### src/rtl/axi4_lite_pkg.sv
// Shared AXI4-Lite types: response codes, write/read FSM state encodings and
// the helper that turns the data width into the address byte-offset shift.
package axi4_lite_pkg;

    typedef enum logic [1:0] {
        OKAY   = 2'b00,
        SLVERR = 2'b10
    } resp_e;

    typedef enum logic [1:0] {
        W_IDLE,
        W_COMMIT,
        W_RESP
    } wr_state_e;

    typedef enum logic {
        R_IDLE,
        R_DATA
    } rd_state_e;

    function automatic int byteShift(input int dataWidth);
        return $clog2(dataWidth / 8);
    endfunction

endpackage

### src/rtl/axi4_lite_wr_ctrl.sv
// AXI4-Lite write-side controller: captures AW and W independently, then issues
// a single-cycle commit strobe with the decoded register index and error flag.
module axi4_lite_wr_ctrl
    import axi4_lite_pkg::*;
#(
    parameter int ADDR_WIDTH = 32,
    parameter int DATA_WIDTH = 32,
    parameter int NUM_REGS   = 16,
    localparam int IDX_W     = $clog2(NUM_REGS),
    localparam int STRB_W    = DATA_WIDTH / 8
) (
    input  logic                  clk,
    input  logic                  rst,
    input  logic [ADDR_WIDTH-1:0] i_awaddr,
    input  logic                  i_awvalid,
    output logic                  o_awready,
    input  logic [DATA_WIDTH-1:0] i_wdata,
    input  logic [STRB_W-1:0]     i_wstrb,
    input  logic                  i_wvalid,
    output logic                  o_wready,
    output logic [1:0]            o_bresp,
    output logic                  o_bvalid,
    input  logic                  i_bready,
    output logic                  o_commit,
    output logic                  o_err,
    output logic [IDX_W-1:0]      o_idx,
    output logic [DATA_WIDTH-1:0] o_data,
    output logic [STRB_W-1:0]     o_strb
);

    localparam int SHIFT = byteShift(DATA_WIDTH);

    wr_state_e             r_state;
    wr_state_e             w_nextState;
    logic                  r_awCaptured;
    logic                  r_wCaptured;
    logic [ADDR_WIDTH-1:0] r_addr;
    logic [DATA_WIDTH-1:0] r_data;
    logic [STRB_W-1:0]     r_strb;
    resp_e                 r_bresp;
    logic                  w_awHs;
    logic                  w_wHs;
    logic [ADDR_WIDTH-1:0] w_wordAddr;

    assign w_awHs     = i_awvalid && o_awready;
    assign w_wHs      = i_wvalid && o_wready;
    assign w_wordAddr = r_addr >> SHIFT;

    assign o_err   = (w_wordAddr >= ADDR_WIDTH'(NUM_REGS));
    assign o_idx   = w_wordAddr[IDX_W-1:0];
    assign o_data  = r_data;
    assign o_strb  = r_strb;
    assign o_bresp = r_bresp;

    always_ff @(posedge clk) begin
        if (rst) begin
            r_state <= W_IDLE;
        end else begin
            r_state <= w_nextState;
        end
    end

    // Commit as soon as both halves are held, whether they arrived together or apart.
    always_comb begin
        w_nextState = r_state;
        case (r_state)
            W_IDLE: begin
                if ((r_awCaptured || w_awHs) && (r_wCaptured || w_wHs)) begin
                    w_nextState = W_COMMIT;
                end
            end
            W_COMMIT: w_nextState = W_RESP;
            W_RESP: begin
                if (i_bready) begin
                    w_nextState = W_IDLE;
                end
            end
            default: w_nextState = W_IDLE;
        endcase
    end

    always_comb begin
        o_awready = 1'b0;
        o_wready  = 1'b0;
        o_bvalid  = 1'b0;
        o_commit  = 1'b0;
        case (r_state)
            W_IDLE: begin
                o_awready = !r_awCaptured && !rst;
                o_wready  = !r_wCaptured && !rst;
            end
            W_COMMIT: o_commit = 1'b1;
            W_RESP:   o_bvalid = 1'b1;
            default:  ;
        endcase
    end

    always_ff @(posedge clk) begin
        if (rst) begin
            r_awCaptured <= 1'b0;
            r_wCaptured  <= 1'b0;
            r_addr       <= '0;
            r_data       <= '0;
            r_strb       <= '0;
            r_bresp      <= OKAY;
        end else begin
            if (w_awHs) begin
                r_awCaptured <= 1'b1;
                r_addr       <= i_awaddr;
            end
            if (w_wHs) begin
                r_wCaptured <= 1'b1;
                r_data      <= i_wdata;
                r_strb      <= i_wstrb;
            end
            if (r_state == W_COMMIT) begin
                r_awCaptured <= 1'b0;
                r_wCaptured  <= 1'b0;
                r_bresp      <= o_err ? SLVERR : OKAY;
            end
        end
    end

endmodule

### src/rtl/axi4_lite_regbank.sv
// Parametrised AXI4-Lite slave register bank with independent read and write paths.
// Optional per-register write pulse output enabled by AXI4_LITE_REGBANK_WR_PULSE_EN.
module axi4_lite_regbank
    import axi4_lite_pkg::*;
#(
    parameter int ADDR_WIDTH = 32,
    parameter int DATA_WIDTH = 32,
    parameter int NUM_REGS   = 16
) (
    input  logic                           clk,
    input  logic                           rst,
    input  logic [ADDR_WIDTH-1:0]          awaddr,
    input  logic                           awvalid,
    output logic                           awready,
    input  logic [DATA_WIDTH-1:0]          wdata,
    input  logic [DATA_WIDTH/8-1:0]        wstrb,
    input  logic                           wvalid,
    output logic                           wready,
    output logic [1:0]                     bresp,
    output logic                           bvalid,
    input  logic                           bready,
    input  logic [ADDR_WIDTH-1:0]          araddr,
    input  logic                           arvalid,
    output logic                           arready,
    output logic [DATA_WIDTH-1:0]          rdata,
    output logic [1:0]                     rresp,
    output logic                           rvalid,
    input  logic                           rready,
    output logic [NUM_REGS*DATA_WIDTH-1:0] regs_o
`ifdef AXI4_LITE_REGBANK_WR_PULSE_EN
    ,
    output logic [NUM_REGS-1:0]            wr_pulse_o
`endif
);

    localparam int IDX_W  = $clog2(NUM_REGS);
    localparam int STRB_W = DATA_WIDTH / 8;
    localparam int SHIFT  = byteShift(DATA_WIDTH);

    logic                  w_commit;
    logic                  w_wrErr;
    logic [IDX_W-1:0]      w_wrIdx;
    logic [DATA_WIDTH-1:0] w_wrData;
    logic [STRB_W-1:0]     w_wrStrb;

    logic [DATA_WIDTH-1:0] r_regs [NUM_REGS];

    rd_state_e             r_rdState;
    rd_state_e             w_rdNext;
    logic [DATA_WIDTH-1:0] r_rdata;
    resp_e                 r_rresp;
    logic [ADDR_WIDTH-1:0] w_rdWordAddr;
    logic                  w_rdErr;
    logic [IDX_W-1:0]      w_rdIdx;
    logic                  w_arHs;

    axi4_lite_wr_ctrl #(
        .ADDR_WIDTH (ADDR_WIDTH),
        .DATA_WIDTH (DATA_WIDTH),
        .NUM_REGS   (NUM_REGS)
    ) u_wrCtrl (
        .clk       (clk),
        .rst       (rst),
        .i_awaddr  (awaddr),
        .i_awvalid (awvalid),
        .o_awready (awready),
        .i_wdata   (wdata),
        .i_wstrb   (wstrb),
        .i_wvalid  (wvalid),
        .o_wready  (wready),
        .o_bresp   (bresp),
        .o_bvalid  (bvalid),
        .i_bready  (bready),
        .o_commit  (w_commit),
        .o_err     (w_wrErr),
        .o_idx     (w_wrIdx),
        .o_data    (w_wrData),
        .o_strb    (w_wrStrb)
    );

    always_ff @(posedge clk) begin
        if (rst) begin
            for (int i = 0; i < NUM_REGS; i++) begin
                r_regs[i] <= '0;
            end
        end else if (w_commit && !w_wrErr) begin
            for (int b = 0; b < STRB_W; b++) begin
                if (w_wrStrb[b]) begin
                    r_regs[w_wrIdx][b*8 +: 8] <= w_wrData[b*8 +: 8];
                end
            end
        end
    end

    for (genvar gi = 0; gi < NUM_REGS; gi++) begin : g_flat
        assign regs_o[gi*DATA_WIDTH +: DATA_WIDTH] = r_regs[gi];
    end

    assign w_rdWordAddr = araddr >> SHIFT;
    assign w_rdErr      = (w_rdWordAddr >= ADDR_WIDTH'(NUM_REGS));
    assign w_rdIdx      = w_rdWordAddr[IDX_W-1:0];
    assign w_arHs       = arvalid && arready;

    always_ff @(posedge clk) begin
        if (rst) begin
            r_rdState <= R_IDLE;
        end else begin
            r_rdState <= w_rdNext;
        end
    end

    always_comb begin
        w_rdNext = r_rdState;
        case (r_rdState)
            R_IDLE: begin
                if (w_arHs) begin
                    w_rdNext = R_DATA;
                end
            end
            R_DATA: begin
                if (rready) begin
                    w_rdNext = R_IDLE;
                end
            end
            default: w_rdNext = R_IDLE;
        endcase
    end

    always_comb begin
        arready = (r_rdState == R_IDLE) && !rst;
        rvalid  = (r_rdState == R_DATA);
    end

    // Sampling r_regs here yields the pre-write value when a commit lands on the same edge.
    always_ff @(posedge clk) begin
        if (rst) begin
            r_rdata <= '0;
            r_rresp <= OKAY;
        end else if (w_arHs) begin
            r_rdata <= w_rdErr ? '0 : r_regs[w_rdIdx];
            r_rresp <= w_rdErr ? SLVERR : OKAY;
        end
    end

    assign rdata = r_rdata;
    assign rresp = r_rresp;

`ifdef AXI4_LITE_REGBANK_WR_PULSE_EN
    logic [NUM_REGS-1:0] r_wrPulse;

    always_ff @(posedge clk) begin
        if (rst) begin
            r_wrPulse <= '0;
        end else begin
            for (int i = 0; i < NUM_REGS; i++) begin
                r_wrPulse[i] <= w_commit && !w_wrErr && (w_wrIdx == IDX_W'(i));
            end
        end
    end

    assign wr_pulse_o = r_wrPulse;
`endif

endmodule

### config.mk
export PLATFORM = ihp-sg13g2
export DESIGN_NAME = axi4_lite_regbank
export DESIGN_NICKNAME = d
export VERILOG_FILES = /design/src/rtl/axi4_lite_pkg.sv /design/src/rtl/axi4_lite_wr_ctrl.sv /design/src/rtl/axi4_lite_regbank.sv
export SDC_FILE = /design/constraint.sdc
export NUM_CORES = 1
export LEC_CHECK = 0
export CORE_MARGIN = 20
export CORE_UTILIZATION = 50
export DETAILED_ROUTE_END_ITERATION = 6
export DONT_BUFFER_PORTS = 1
export PLACE_DENSITY = 0.73
export SYNTH_ARGS = -nofsm -noshare
export SYNTH_HDL_FRONTEND = slang
export SYNTH_SLANG_ARGS = --single-unit
export TNS_END_PERCENT = 20
### constraint.sdc
create_clock -name clk -period 2.6 [get_ports clk]
set_input_delay 0.26 -clock clk [delete_from_list [all_inputs] [get_ports clk]]
set_output_delay 0.26 -clock clk [all_outputs]
set_load 0.02 [all_outputs]
# Word level (Yosys, flattened, before mapping)
# Memory sizes are Yosys's and may differ from the RTL's.
# Index checks and enable logic that the tools add are counted.
[word_totals]
regBits = 109
mem_bits_rw = 512
output_inout_bits = 553
in_bits = 107
elab_cells = 70
memories = 1
[op_classes]
reduce_logical = 18
n_bitwise = 1
n_mux = 34
order_cmp = 2
eq_ne = 4
[memory_table]
columns = ["memory", "depth", "width", "rd", "rd_ports_with_merged_regs", "write_ports", "line", "rtl"]
rows = [
  ["r_regs", 16, 32, 17, 0, 16, "axi4_lite_regbank.sv:46", "logic [DATA_WIDTH-1:0] r_regs [NUM_REGS];"],
]
[ops]
columns = ["op", "n"]
rows = [
  ["$mux 32", 2],
  ["$ge 30x5->1 const B", 2],
  ["$reduce_or 32->1", 1],
  ["$mux 1", 24],
  ["$logic_and 1x1->1", 8],
  ["$mux 2", 4],
  ["$mux 4", 2],
  ["$pmux 2 s3", 1],
  ["$logic_not 1->1", 4],
  ["$eq 2x1->1 const B", 1],
  ["$eq 2x2->1 const B", 1],
  ["$logic_not 2->1", 1],
  ["$logic_or 1x1->1", 2],
  ["$ne 2x1->1 const B", 1],
  ["$ne 2x2->1 const B", 1],
  ["$pmux 1 s2", 1],
  ["$reduce_and 2->1", 1],
  ["$reduce_or 2->1", 1],
  ["$not 1->1", 1],
]

# Longest topological paths before layout
# Gate-level depths: netlist of run 1.
[logic_depth]
depth_word = 8
depth_mapped = 11
ltp_nobuf = 5

# Cells and area by module
# A second synthesis of run 1 with hierarchy kept.
[hier_totals]
cells_unflattened = 2719
area_unflattened_um2 = 59681.1
[by_module_without_submodules]
columns = ["mod", "cells_per_inst", "area_per_inst_um2", "instances"]
rows = [
  ["axi4_lite_regbank", 2465, 53744.3, 1],
  ["axi4_lite_wr_ctrl", 254, 5936.7, 1],
]

# Worst setup path after synthesis of run 1
# OpenSTA, ideal clock, no wires.
[synth_timing]
path_type = "in2reg"
startpoint = "input port rst"
endpoint = "register u_wrCtrl.r_strb[0] (netlist: u_wrCtrl.o_strb[0])"
t_required_ns = 2.472
slack_ns = 1.236
arrival_ns = 1.236
path_buffers = 4
path_stages = 8
cell_sequence = "buf_4 buf_4 nor4_1 and2_1 buf_2 buf_2 nand2_1 o21ai_1"
[synth_via]
elab_chain_len = 4
[synth_lines]
columns = ["element", "line", "rtl"]
rows = [
  ["from (decl)", "axi4_lite_regbank.sv:11", "input logic rst,"],
  ["$logic_not 1->1", "axi4_lite_wr_ctrl.sv:90", "o_wready = !r_wCaptured && !rst;"],
  ["$logic_and 1x1->1", "axi4_lite_wr_ctrl.sv:90", ""],
  ["$mux 1", "axi4_lite_wr_ctrl.sv:87", "case (r_state)"],
  ["via wready", "axi4_lite_regbank.sv:18", "output logic wready,"],
  ["$logic_and 1x1->1", "axi4_lite_wr_ctrl.sv:46", "assign w_wHs = i_wvalid && o_wready;"],
  ["to (signal assigned)", "axi4_lite_wr_ctrl.sv:114", "r_strb <= i_wstrb;"],
  ["to (decl)", "axi4_lite_wr_ctrl.sv:39", "logic [STRB_W-1:0] r_strb;"],
]
# The timed path passes the listed nets, and every way through them passes these cells.
# A chain may end at the register's enable or synchronous reset.

==> results of run 1 <==
-- state kept, by name, indices dropped and copies added, names as in the netlist --
signal / flops
r_regs: 512
rdata: 32
u_wrCtrl.o_data: 32
u_wrCtrl.r_addr: 30
u_wrCtrl.o_strb: 4
u_wrCtrl.r_state: 2
rresp: 1
rvalid: 1
u_wrCtrl.o_bresp: 1
u_wrCtrl.r_awCaptured: 1
u_wrCtrl.r_wCaptured: 1
-- how the worst max path moves through the flow --
stage | startpoint | endpoint | slack (ns) | cells after the start
CTS | u_wrCtrl.r_addr[19] | r_regs[13][3] | 0.40 | 7
finish | u_wrCtrl.r_addr[19] | r_regs[13][0] | 0.44 | 7
detailed placement | u_wrCtrl.r_addr[7] | r_regs[15][12] | 0.44 | 9
global placement | u_wrCtrl.r_addr[7] | r_regs[15][12] | 0.51 | 9
floorplan | rst | u_wrCtrl.o_strb[0] | 1.24 | 8
global route | u_wrCtrl.r_addr[19] | r_regs[13][0] | 0.25 | 7
-- placed cells by master, fill, tap and decap left out --
master	netlist	routed
sg13g2_nand2b_1	70	70
sg13g2_nand3_1	2	2
sg13g2_mux2_1	526	526
sg13g2_a21oi_1	4	4
sg13g2_nor2_1	20	20
sg13g2_or2_1	1	1
sg13g2_tiehi	1	617
sg13g2_nor3_1	9	9
sg13g2_tielo	1	2
sg13g2_nor4_1	15	15
sg13g2_nor4_2	5	5
sg13g2_buf_1	163	139
sg13g2_nor2b_2	1	1
sg13g2_buf_4	38	3
sg13g2_nor3_2	3	3
sg13g2_nand4_1	2	2
sg13g2_buf_16	4	98
sg13g2_dlygate4sd3_1	0	68
sg13g2_dfrbpq_1	617	617
sg13g2_nor2b_1	521	521
sg13g2_nand2_1	124	124
sg13g2_mux4_1	128	128
sg13g2_inv_1	29	30
sg13g2_o21ai_1	81	81
sg13g2_buf_2	41	11
sg13g2_and2_1	3	3
sg13g2_a22oi_1	75	75
sg13g2_nand2_2	41	41
-- layout make-up --
type                    instances  area (um2)
clock inverters                 1        5.44
flip-flops and latches        617       30200
fillers                      5452       47100
clock buffers                  98        4450
tie cells                     619        4490
repair buffers                221        2260
multi-input cells            1631       23400
inverters                      29         158
-- layer usage --
| metal | vias up | wire (um) | track usage (%) | part of all wire, % |
|---|---|---|---|---|
| Metal1 | 10093 | - | - | - |
| Metal2 | 10166 | 74300 | 31.2 | 51 |
| Metal3 | 563 | 67700 | 21.3 | 46 |
| Metal4 | 10 | 3930 | 0.186 | 2.7 |
| Metal5 | - | 107 | 0 | 0.073 |
-- report_power, final --
group | total (mW) | switching [mW] | internal [mW]
combinational | 0.756 | 0.398 | 0.357
sequential | 13.0 | 0.0566 | 13.0
clock | 8.38 | 2.90 | 5.47
total | 22.2 | 3.36 | 18.8
-- worst max-delay path, delay by kind of cell (launching register included) --
family        cells  cell delay (ns)
flops             1             0.18
buf+inv           2             0.40
mux               1             0.22
simple gates      4             1.22
-- per-stage QoR --
step / std cells / utilization [%] / setup WS, ns / area, um2 / hold WS [ns]
after detailed placement: 3049 / 53.0 / 0.438 / 59400 / 0.293
after floorplan: 3182 / - / 1.24 / 61500 / 0.274
final: 3216 / 57.9 / 0.443 / 64900 / 0.0525
after global placement: 3049 / 53.0 / 0.511 / 59400 / 0.286
after CTS: 3209 / 57.8 / 0.397 / 64800 / 0.00123
after global routing: 3216 / 57.9 / 0.246 / 64900 / 0.00432
-- logic make-up (layout without fill, tap and decap cells) --
logic type | Yosys count | after routing | share of synthesized area [%]
buffers and inverters | 315 | 349 | 5.95
flip-flops | 617 | 617 | 53.0
AO/OA/AOI/OAI | 160 | 160 | 2.78
other | 2 | 619 | 0.0255
AND/OR/NAND/NOR | 817 | 817 | 12.9
multiplexers | 654 | 654 | 25.3
==> impl_metrics.xml, run 1 <==
<?xml version="1.0" encoding="UTF-8"?>
<metrics>
  <group name="floorplan">
    <metric name="horizontal_die_dimension" unit="um">378</metric>
    <metric name="die_height" unit="um">378</metric>
    <metric name="core_area" unit="um2">112000</metric>
    <metric name="floorplan.tapcells" unit="">0</metric>
    <metric name="dieArea" unit="um2">143000</metric>
    <metric name="initial_core_util" unit="%">50.8</metric>
    <metric name="rows" unit="">88</metric>
    <metric name="floorplan.io_pins" unit="">660</metric>
  </group>
  <group name="sta">
    <metric name="slew_hr" unit="%">68.1</metric>
    <metric name="layout_min_cycle_time" unit="ns">2.16</metric>
    <metric name="worst_pin_slew" unit="ns">0.800</metric>
    <metric name="fin_crit_sh" unit="%">83.0</metric>
    <metric name="unrepaired_setup_endpoints_after_global_routing" unit="">no</metric>
    <metric name="timing.final.max_slew_violations" unit="">0</metric>
    <metric name="timing.fmax" unit="MHz">464</metric>
    <metric name="timing.final.setup_violations" unit="">0</metric>
    <metric name="final-hold-violation-count" unit="">0</metric>
    <metric name="drv_fanout" unit="">1</metric>
    <metric name="maximum_clock_skew_at_final_layout" unit="ns">0.0214</metric>
    <metric name="final.setup.tns" unit="ns">0</metric>
  </group>
  <group name="yosys">
    <metric name="synth_top_area_cell" unit="">sg13g2_dfrbpq_1</metric>
    <metric name="yosysSeqAreaShare" unit="%">53.0</metric>
    <metric name="syn-cell-area" unit="um2">57000</metric>
    <metric name="synthesis.instances" unit="">2565</metric>
    <metric name="count_of_unique_library_cells_instantiated_by_yosys" unit="">28</metric>
    <metric name="synth_largest_type_area_fraction" unit="%">53.0</metric>
    <metric name="post_synth.cell_area_avg" unit="um2">22.2</metric>
    <metric name="yosys_most_used_dff" unit="">sg13g2_dfrbpq_1</metric>
    <metric name="synth.most_common_cell" unit="">sg13g2_dfrbpq_1</metric>
    <metric name="postSynthRegisterBits" unit="">617</metric>
    <metric name="synth.cells.most_frequent" unit="">617 x sg13g2_dfrbpq_1, 526 x sg13g2_mux2_1, 521 x sg13g2_nor2b_1, 163 x sg13g2_buf_1, 128 x sg13g2_mux4_1</metric>
    <metric name="synthesis.yosys.warnings" unit="">1</metric>
    <metric name="netlist_top_cells_area" unit="">sg13g2_dfrbpq_1 53%, sg13g2_mux2_1 17%, sg13g2_mux4_1 8.6%</metric>
  </group>
  <group name="finish">
    <metric name="antennaDiodeCount" unit="">0</metric>
    <metric name="drive_gt1_share" unit="%">5.04</metric>
    <metric name="area.growth.synth_to_final" unit="%">14.0</metric>
    <metric name="num-nets-final" unit="">3321</metric>
  </group>
  <group name="status">
    <metric name="violations_in_the_final_reports" unit="">max-fanout violations</metric>
    <metric name="outcome" unit="">finished, violations left</metric>
  </group>
  <group name="critical_path">
    <metric name="critical-path-top-cell-by-count" unit="">sg13g2_buf_1</metric>
    <metric name="r2r_start" unit="">u_wrCtrl.r_addr[19]</metric>
    <metric name="cp_slowest_stage_delay" unit="ns">0.37</metric>
    <metric name="crit_path_cell_trace" unit="">nor4_1, nand3_1, nor4_2, buf_1, buf_1, nand2_2, mux2_1</metric>
    <metric name="r2r-end" unit="">r_regs[13][0]</metric>
    <metric name="path_class" unit="">flop to flop</metric>
    <metric name="cp.arrival" unit="ns">2.37</metric>
    <metric name="reg2reg_depth" unit="">7</metric>
    <metric name="timing.critical_path.fanout_max" unit="">8</metric>
    <metric name="end_kind" unit="">flop</metric>
    <metric name="critical_path.slowest_cell" unit="">sg13g2_nor4_2</metric>
    <metric name="critical_path_required" unit="ns">2.82</metric>
    <metric name="timing.reg2reg.setup_slack" unit="ns">0.44</metric>
    <metric name="worst_setup_path_start_kind" unit="">flop</metric>
  </group>
  <group name="clock_network">
    <metric name="worst_skew_pair.late_latency" unit="ns">0.36</metric>
    <metric name="postCtsSetupRepairBufs" unit="">0</metric>
    <metric name="cts.path.max_buffers" unit="">3</metric>
    <metric name="root_buffer" unit="">sg13g2_buf_16</metric>
    <metric name="cts.sinks" unit="">617</metric>
    <metric name="tritoncts" unit="">built</metric>
    <metric name="clock_buffer_count_from_cts" unit="">95</metric>
    <metric name="htreeDepth" unit="">4</metric>
    <metric name="post_cts_hold_buffer_count" unit="">61</metric>
    <metric name="clkSlewWorstSetupHoldPaths" unit="ns">0.03</metric>
    <metric name="number_of_gates_given_a_new_drive_strength_after_cts" unit="">0</metric>
  </group>
  <group name="global_routing">
    <metric name="vias_in_the_first_global_route" unit="">21004</metric>
    <metric name="grt_max_degree" unit="">591</metric>
    <metric name="grt_first_pass_wirelength" unit="um">202000</metric>
    <metric name="grt_antenna_before_repair" unit="">1</metric>
    <metric name="gr-total-overflow" unit="">0</metric>
    <metric name="total_routing_resource_utilization_after_global_routing" unit="%">12.9</metric>
  </group>
  <group name="routing">
    <metric name="wire_length_per_cell" unit="um">45.4</metric>
    <metric name="post_drt_via_cell_ratio" unit="">6.48</metric>
    <metric name="via_count_of_the_routed_design" unit="">20832</metric>
    <metric name="total_routed_wirelength" unit="um">146000</metric>
    <metric name="drt-initial-drc-count" unit="">1417</metric>
    <metric name="detailedRoute.firstPassIterationCount" unit="">4</metric>
    <metric name="drtAntennaViolNets" unit="">0</metric>
    <metric name="drcViolationCount" unit="">0</metric>
  </group>
  <group name="worst_hold_path">
    <metric name="hold-path-endpoint" unit="">u_wrCtrl.r_state[0]</metric>
    <metric name="hold_path_stages" unit="">1</metric>
    <metric name="hold_crit_path_type" unit="">input port to flop</metric>
    <metric name="hold_path_startpoint" unit="">rst</metric>
  </group>
  <group name="power">
    <metric name="power" unit="mW">22.2</metric>
    <metric name="power.density" unit="nW/um2">341</metric>
    <metric name="power.ir.vdd_worst" unit="V">0.00818</metric>
    <metric name="leakagePower" unit="nW">3390</metric>
  </group>
  <group name="job">
    <metric name="max_cap_viol_count" unit="">0</metric>
  </group>
  <group name="placement">
    <metric name="gp_congestion" unit="">0.620</metric>
    <metric name="io_buffer_count" unit="">0</metric>
    <metric name="dpl.hpwl" unit="um">108000</metric>
  </group>
</metrics>
(Power assumes the default switching activity.)
==> inputs of run 2 (changes only) <==
Clock period 2.6 ns to 2.1 ns, I/O delays scaled along.
==> impl_metrics.xml, run 2 (synthesis gave the netlist of run 1 again) <==
<?xml version="1.0" encoding="UTF-8"?>
<metrics>
  <group name="status">
    <metric name="outcome" unit="">finished, violations left</metric>
    <metric name="violations_in_the_final_reports" unit="">negative hold slack, max-fanout violations</metric>
  </group>
  <group name="sta">
    <metric name="slew_hr" unit="%">64.3</metric>
    <metric name="hold-worst-slack" unit="ns">-0.00995</metric>
    <metric name="timing.final.setup_violations" unit="">0</metric>
    <metric name="layout_min_cycle_time" unit="ns">2.00</metric>
    <metric name="unrepaired_setup_endpoints_after_global_routing" unit="">no</metric>
    <metric name="timing.fmax" unit="MHz">499</metric>
    <metric name="final-hold-violation-count" unit="">1</metric>
    <metric name="drv_fanout" unit="">1</metric>
    <metric name="timing.final.max_slew_violations" unit="">0</metric>
    <metric name="maximum_clock_skew_at_final_layout" unit="ns">0.0328</metric>
    <metric name="fin_crit_sh" unit="%">95.4</metric>
    <metric name="worst_pin_slew" unit="ns">0.895</metric>
    <metric name="final.setup.tns" unit="ns">0</metric>
  </group>
  <group name="global_routing">
    <metric name="grt_first_pass_wirelength" unit="um">203000</metric>
    <metric name="gr-total-overflow" unit="">0</metric>
    <metric name="grt_max_degree" unit="">591</metric>
    <metric name="vias_in_the_first_global_route" unit="">21193</metric>
    <metric name="total_routing_resource_utilization_after_global_routing" unit="%">13.0</metric>
    <metric name="grt_antenna_before_repair" unit="">0</metric>
  </group>
  <group name="finish">
    <metric name="multi_input_gate_area_in_the_final_layout" unit="um2">23400</metric>
    <metric name="layout.cells.most_common_list" unit="">617 x sg13g2_dfrbpq_1, 617 x sg13g2_tiehi, 526 x sg13g2_mux2_1, 521 x sg13g2_nor2b_1, 128 x sg13g2_mux4_1</metric>
    <metric name="top_register_by_number_of_flip_flops" unit="">r_regs</metric>
    <metric name="area.growth.synth_to_final" unit="%">14.6</metric>
    <metric name="filler_cell_count" unit="">5436</metric>
    <metric name="largest_reg_flops" unit="">512</metric>
    <metric name="drive_gt1_share" unit="%">6.30</metric>
    <metric name="layout.cells.non_filler" unit="">3239</metric>
    <metric name="num-nets-final" unit="">3344</metric>
    <metric name="antennaDiodeCount" unit="">0</metric>
    <metric name="sequential_cell_area" unit="um2">30200</metric>
  </group>
  <group name="critical_path">
    <metric name="critical_path.slowest_cell" unit="">sg13g2_nand3_1</metric>
    <metric name="timing.reg2reg.setup_slack" unit="ns">0.1</metric>
    <metric name="worst_setup_path_start_kind" unit="">flop</metric>
    <metric name="critical_path.endpoint" unit="">r_regs[14][5]</metric>
    <metric name="crit_path_cell_trace" unit="">nor4_1, nand3_1, nor4_2, buf_2, buf_1, nand2_2, mux2_1</metric>
    <metric name="cp.arrival" unit="ns">2.21</metric>
    <metric name="end_kind" unit="">flop</metric>
    <metric name="timing.critical_path.fanout_max" unit="">8</metric>
    <metric name="worst_setup_path_startpoint" unit="">u_wrCtrl.r_addr[26]</metric>
    <metric name="reg2reg_depth" unit="">7</metric>
    <metric name="r2r_start" unit="">u_wrCtrl.r_addr[26]</metric>
    <metric name="critical_path_required" unit="ns">2.31</metric>
    <metric name="path_class" unit="">flop to flop</metric>
    <metric name="r2r-end" unit="">r_regs[14][5]</metric>
    <metric name="cp_slowest_stage_delay" unit="ns">0.35</metric>
  </group>
  <group name="clock_network">
    <metric name="worst_skew_pair.late_latency" unit="ns">0.36</metric>
    <metric name="cts.path.max_buffers" unit="">3</metric>
    <metric name="clkSlewWorstSetupHoldPaths" unit="ns">0.02</metric>
    <metric name="number_of_gates_given_a_new_drive_strength_after_cts" unit="">0</metric>
    <metric name="htreeDepth" unit="">4</metric>
    <metric name="root_buffer" unit="">sg13g2_buf_16</metric>
    <metric name="clock_buffer_count_from_cts" unit="">95</metric>
    <metric name="cts.sinks" unit="">617</metric>
    <metric name="tritoncts" unit="">built</metric>
  </group>
  <group name="placement">
    <metric name="gp_congestion" unit="">0.612</metric>
    <metric name="dpl.hpwl" unit="um">108000</metric>
    <metric name="io_buffer_count" unit="">0</metric>
    <metric name="total_placed_cells_including_tap_cells" unit="">3069</metric>
  </group>
  <group name="floorplan">
    <metric name="horizontal_die_dimension" unit="um">378</metric>
    <metric name="dieArea" unit="um2">143000</metric>
    <metric name="initial_core_util" unit="%">50.8</metric>
    <metric name="core_area" unit="um2">112000</metric>
    <metric name="floorplan.io_pins" unit="">660</metric>
    <metric name="die_height" unit="um">378</metric>
    <metric name="floorplan.tapcells" unit="">0</metric>
    <metric name="rows" unit="">88</metric>
  </group>
  <group name="power">
    <metric name="clkPwrFrac" unit="%">37.8</metric>
    <metric name="combinationalPowerShare" unit="%">3.4</metric>
    <metric name="power_share_of_the_sequential_group" unit="%">58.8</metric>
    <metric name="sw_frac_of_total" unit="%">15.1</metric>
    <metric name="power_switching" unit="mW">4.15</metric>
    <metric name="power.density" unit="nW/um2">420</metric>
    <metric name="leakagePower" unit="nW">3370</metric>
    <metric name="power.ir.vdd_worst" unit="V">0.00622</metric>
    <metric name="p_int" unit="mW">23.3</metric>
  </group>
  <group name="routing">
    <metric name="drcViolationCount" unit="">0</metric>
    <metric name="wire_length_per_cell" unit="um">45.3</metric>
    <metric name="detailedRoute.firstPassIterationCount" unit="">5</metric>
    <metric name="via_count_of_the_routed_design" unit="">20883</metric>
    <metric name="drt-initial-drc-count" unit="">1365</metric>
    <metric name="drtAntennaViolNets" unit="">0</metric>
    <metric name="post_drt_via_cell_ratio" unit="">6.45</metric>
    <metric name="total_routed_wirelength" unit="um">147000</metric>
  </group>
  <group name="job">
    <metric name="max_cap_viol_count" unit="">0</metric>
  </group>
  <group name="worst_hold_path">
    <metric name="hold_crit_path_type" unit="">input port to flop</metric>
  </group>
</metrics>
run 2: metal layers:
layer,vias to the layer above,global-route usage (%),routed length (um)
Metal3,514,21.4,67600
Metal4,11,0.247,3570
Metal2,10215,31.1,75400
Metal1,10143,-,-
Metal5,-,0,168
run 2: metrics by stage:
| step | total power, mW | instance area, um2 | setup WS (ns) | utilization [%] |
|---|---|---|---|---|
| 2_1_floorplan | 17.1 | 61500 | 0.754 | - |
| 3_3_place_gp | 17.1 | 59700 | 0.0899 | 53.2 |
| 3_5_place_dp | 17.1 | 59700 | 0.0249 | 53.2 |
| 4_1_cts | 27.5 | 65300 | 0.0170 | 58.2 |
| 5_1_grt | 28.0 | 65300 | 0.00869 | 58.3 |
| 6_report | 27.5 | 65300 | 0.0957 | 58.3 |
run 2: timing repair:
item                                    CTS  global route
setup buffers                             0             1
pin swaps                                 1             1
hold buffers                             70             0
hold endpoints to repair                 71             0
endpoints found under the setup margin    1             7
run 2: cell type report:
type | count | share of cell area (%)
flip-flops and latches | 617 | 46.3
inverters | 29 | 0.242
clock buffers | 98 | 6.81
repair buffers | 244 | 4.01
clock inverters | 1 | 0.00834
tie cells | 619 | 6.88
multi-input cells | 1631 | 35.8
run 2: worst min path at each step:
stage / depth (start not counted) / end / from / slack [ns]
2_1_floorplan: 2 / u_wrCtrl.r_wCaptured / u_wrCtrl.r_wCaptured / 0.27
5_1_grt: 2 / rdata[15] / araddr[3] / 0.05
4_1_cts: 3 / u_wrCtrl.r_state[0] / wvalid / 0.01
3_5_place_dp: 2 / u_wrCtrl.r_addr[17] / u_wrCtrl.r_addr[17] / 0.29
3_3_place_gp: 2 / u_wrCtrl.r_wCaptured / u_wrCtrl.r_wCaptured / 0.29
6_report: 1 / u_wrCtrl.o_bresp[1] / rst / -0.01
run 2: power groups by stage:
stage                     Combinational (mW)  Clock, mW  Sequential, mW
after global routing                    1.07       10.8            16.1
final                                  0.946       10.4            16.1
after floorplan                        0.865          0            16.2
after detailed placement               0.843          0            16.3
after CTS                              0.931       10.4            16.1
after global placement                 0.826          0            16.3
run 2: critical path: cells and delay by family (launching register included):
kind / cells / cell delay (ns)
and+or+nand+nor: 4 / 1.10
DFF: 1 / 0.17
buffers and inverters: 2 / 0.39
muxes: 1 / 0.21
==> inputs of run 3 (changes only) <==
Clock period 2.1 ns to 2.3 ns, I/O delays scaled along.
==> impl_metrics.xml, run 3 (synthesis gave the netlist of run 1 again) <==
<?xml version="1.0" encoding="UTF-8"?>
<metrics>
  <group name="critical_path">
    <metric name="r2r_start" unit="">u_wrCtrl.r_state[0]</metric>
    <metric name="path_class" unit="">flop to flop</metric>
    <metric name="worst_setup_path_start_kind" unit="">flop</metric>
    <metric name="worst_setup_path_startpoint" unit="">u_wrCtrl.r_state[0]</metric>
    <metric name="r2r-end" unit="">r_regs[13][2]</metric>
    <metric name="end_kind" unit="">flop</metric>
    <metric name="critical_path_required" unit="ns">2.51</metric>
    <metric name="cp.arrival" unit="ns">2.21</metric>
    <metric name="timing.critical_path.fanout_max" unit="">8</metric>
    <metric name="timing.reg2reg.setup_slack" unit="ns">0.30</metric>
    <metric name="reg2reg_depth" unit="">7</metric>
  </group>
  <group name="sta">
    <metric name="layout_setup_ws" unit="ns">0.300</metric>
    <metric name="final-hold-violation-count" unit="">0</metric>
    <metric name="maximum_clock_skew_at_final_layout" unit="ns">0.00854</metric>
    <metric name="fin_crit_sh" unit="%">86.9</metric>
    <metric name="layout_min_cycle_time" unit="ns">2.00</metric>
    <metric name="timing.fmax" unit="MHz">500</metric>
    <metric name="slew_hr" unit="%">53.2</metric>
    <metric name="unrepaired_setup_endpoints_after_global_routing" unit="">no</metric>
    <metric name="timing.final.setup_violations" unit="">0</metric>
    <metric name="drv_fanout" unit="">2</metric>
    <metric name="worst_pin_slew" unit="ns">1.17</metric>
    <metric name="final.setup.tns" unit="ns">0</metric>
    <metric name="timing.final.max_slew_violations" unit="">0</metric>
  </group>
  <group name="finish">
    <metric name="layout.cells.most_common_list" unit="">617 x sg13g2_dfrbpq_1, 617 x sg13g2_tiehi, 526 x sg13g2_mux2_1, 521 x sg13g2_nor2b_1, 128 x sg13g2_mux4_1</metric>
    <metric name="antennaDiodeCount" unit="">0</metric>
    <metric name="largest_reg_flops" unit="">512</metric>
    <metric name="area.growth.synth_to_final" unit="%">14.4</metric>
    <metric name="filler_cell_count" unit="">5374</metric>
    <metric name="drive_gt1_share" unit="%">5.79</metric>
    <metric name="final_core_util" unit="%">58.1</metric>
    <metric name="top_register_by_number_of_flip_flops" unit="">r_regs</metric>
    <metric name="num-nets-final" unit="">3337</metric>
  </group>
  <group name="global_routing">
    <metric name="gr-total-overflow" unit="">0</metric>
    <metric name="grt_max_degree" unit="">591</metric>
    <metric name="grt_antenna_before_repair" unit="">0</metric>
    <metric name="grt_first_pass_wirelength" unit="um">203000</metric>
    <metric name="total_routing_resource_utilization_after_global_routing" unit="%">13.0</metric>
    <metric name="vias_in_the_first_global_route" unit="">21148</metric>
  </group>
  <group name="routing">
    <metric name="detailedRoute.firstPassIterationCount" unit="">5</metric>
    <metric name="total_routed_wirelength" unit="um">147000</metric>
    <metric name="via_count_of_the_routed_design" unit="">21115</metric>
    <metric name="drtAntennaViolNets" unit="">0</metric>
    <metric name="wire_length_per_cell" unit="um">45.6</metric>
    <metric name="drt-initial-drc-count" unit="">1368</metric>
    <metric name="drcViolationCount" unit="">0</metric>
    <metric name="post_drt_via_cell_ratio" unit="">6.53</metric>
  </group>
  <group name="power">
    <metric name="clkPwrFrac" unit="%">37.6</metric>
    <metric name="power.ir.vdd_worst" unit="V">0.0247</metric>
    <metric name="p_int" unit="mW">21.3</metric>
    <metric name="power_share_of_the_sequential_group" unit="%">58.8</metric>
    <metric name="leakagePower" unit="nW">3390</metric>
    <metric name="power_switching" unit="mW">3.80</metric>
    <metric name="power" unit="mW">25.1</metric>
    <metric name="combinationalPowerShare" unit="%">3.7</metric>
    <metric name="power.density" unit="nW/um2">385</metric>
    <metric name="sw_frac_of_total" unit="%">15.2</metric>
  </group>
  <group name="status">
    <metric name="violations_in_the_final_reports" unit="">max-fanout violations</metric>
    <metric name="outcome" unit="">finished, violations left</metric>
  </group>
  <group name="clock_network">
    <metric name="tritoncts" unit="">built</metric>
    <metric name="cts.path.max_buffers" unit="">3</metric>
    <metric name="cts.sinks" unit="">617</metric>
    <metric name="clock_buffer_count_from_cts" unit="">95</metric>
    <metric name="clkSlewWorstSetupHoldPaths" unit="ns">0.03</metric>
    <metric name="number_of_gates_given_a_new_drive_strength_after_cts" unit="">0</metric>
    <metric name="worst_skew_pair.late_latency" unit="ns">0.34</metric>
    <metric name="htreeDepth" unit="">4</metric>
    <metric name="root_buffer" unit="">sg13g2_buf_16</metric>
  </group>
  <group name="worst_hold_path">
    <metric name="hold_path_stages" unit="">3</metric>
    <metric name="hold_path_startpoint" unit="">rready</metric>
    <metric name="hold-path-endpoint" unit="">rvalid</metric>
    <metric name="hold_crit_path_type" unit="">input port to flop</metric>
  </group>
  <group name="floorplan">
    <metric name="rows" unit="">88</metric>
    <metric name="core_area" unit="um2">112000</metric>
    <metric name="dieArea" unit="um2">143000</metric>
    <metric name="horizontal_die_dimension" unit="um">378</metric>
    <metric name="die_height" unit="um">378</metric>
    <metric name="floorplan.tapcells" unit="">0</metric>
    <metric name="floorplan.io_pins" unit="">660</metric>
    <metric name="initial_core_util" unit="%">50.8</metric>
  </group>
  <group name="placement">
    <metric name="pre_cts_slack" unit="ns">0.281</metric>
    <metric name="io_buffer_count" unit="">0</metric>
    <metric name="dpl.hpwl" unit="um">107000</metric>
    <metric name="gp_congestion" unit="">0.622</metric>
  </group>
  <group name="job">
    <metric name="max_cap_viol_count" unit="">0</metric>
  </group>
</metrics>
run 3: changes by cell type in the layout (fill, tap and decap cells not counted), sizes merged:
cell / previous run / this run
buf: 272 / 263
dlygate4sd3: 70 / 72
run 3: per-layer routing:
layer	global-route usage [%]	vias to the layer above	routed length (um)	part of all wire, %
Metal5	0	-	53	0.036
Metal4	0.406	11	4960	3.4
Metal3	21.5	631	68400	46
Metal2	31.0	10335	74100	50
Metal1	-	10138	-	-
run 3: power by group through the flow:
stage                     registers [mW]  logic, mW  clock network, mW
after detailed placement            14.9      0.765                  0
final                               14.7      0.917               9.43
after global routing                14.7       1.03               9.84
after floorplan                     14.8      0.790                  0
after global placement              14.8      0.746                  0
after CTS                           14.7      0.845               9.45
run 3: cell type report:
| class | count | area, um2 | area share (%) |
|---|---|---|---|
| Sequential cell | 617 | 30200 | 46.4 |
| Multi-Input combinational cell | 1631 | 23400 | 35.8 |
| Tie cell | 619 | 4490 | 6.89 |
| Clock buffer | 98 | 4450 | 6.82 |
| Timing Repair Buffer | 237 | 2490 | 3.81 |
| Inverter | 29 | 158 | 0.242 |
| Clock inverter | 1 | 5.44 | 0.00835 |
run 3: worst max path at each step:
stage,to,cells after the start,slack [ns]
final,r_regs[13][2],7,0.30
after global routing,r_regs[5][31],7,0.14
after global placement,r_regs[5][26],7,0.32
after floorplan,r_regs[4][24],11,0.95
after detailed placement,r_regs[5][24],7,0.28
after CTS,r_regs[5][31],7,0.26
run 3: per-stage QoR:
| step | area (um2) | cells | hold WS, ns |
|---|---|---|---|
| final | 65200 | 3232 | 0.0855 |
| after CTS | 65100 | 3228 | 0.0102 |
| after floorplan | 61500 | 3182 | 0.274 |
| after global placement | 59500 | 3060 | 0.286 |
| after detailed placement | 59500 | 3060 | 0.293 |
| after global routing | 65200 | 3232 | 0.0249 |
run 3: what timing repair did:
item                                   4_1_cts  5_1_grt
hold buffers                                69        3
endpoints found under the hold margin       70        1
setup buffers                                0        0
run 3: critical path, stage by stage, from the launching register on:
cell             delay [ns]
sg13g2_dfrbpq_1        0.23
sg13g2_nor2b_2         0.20
sg13g2_nand3_1         0.33
sg13g2_nor4_2          0.18
sg13g2_buf_2           0.17
sg13g2_buf_1           0.20
sg13g2_nand2_2         0.34
sg13g2_mux2_1          0.23
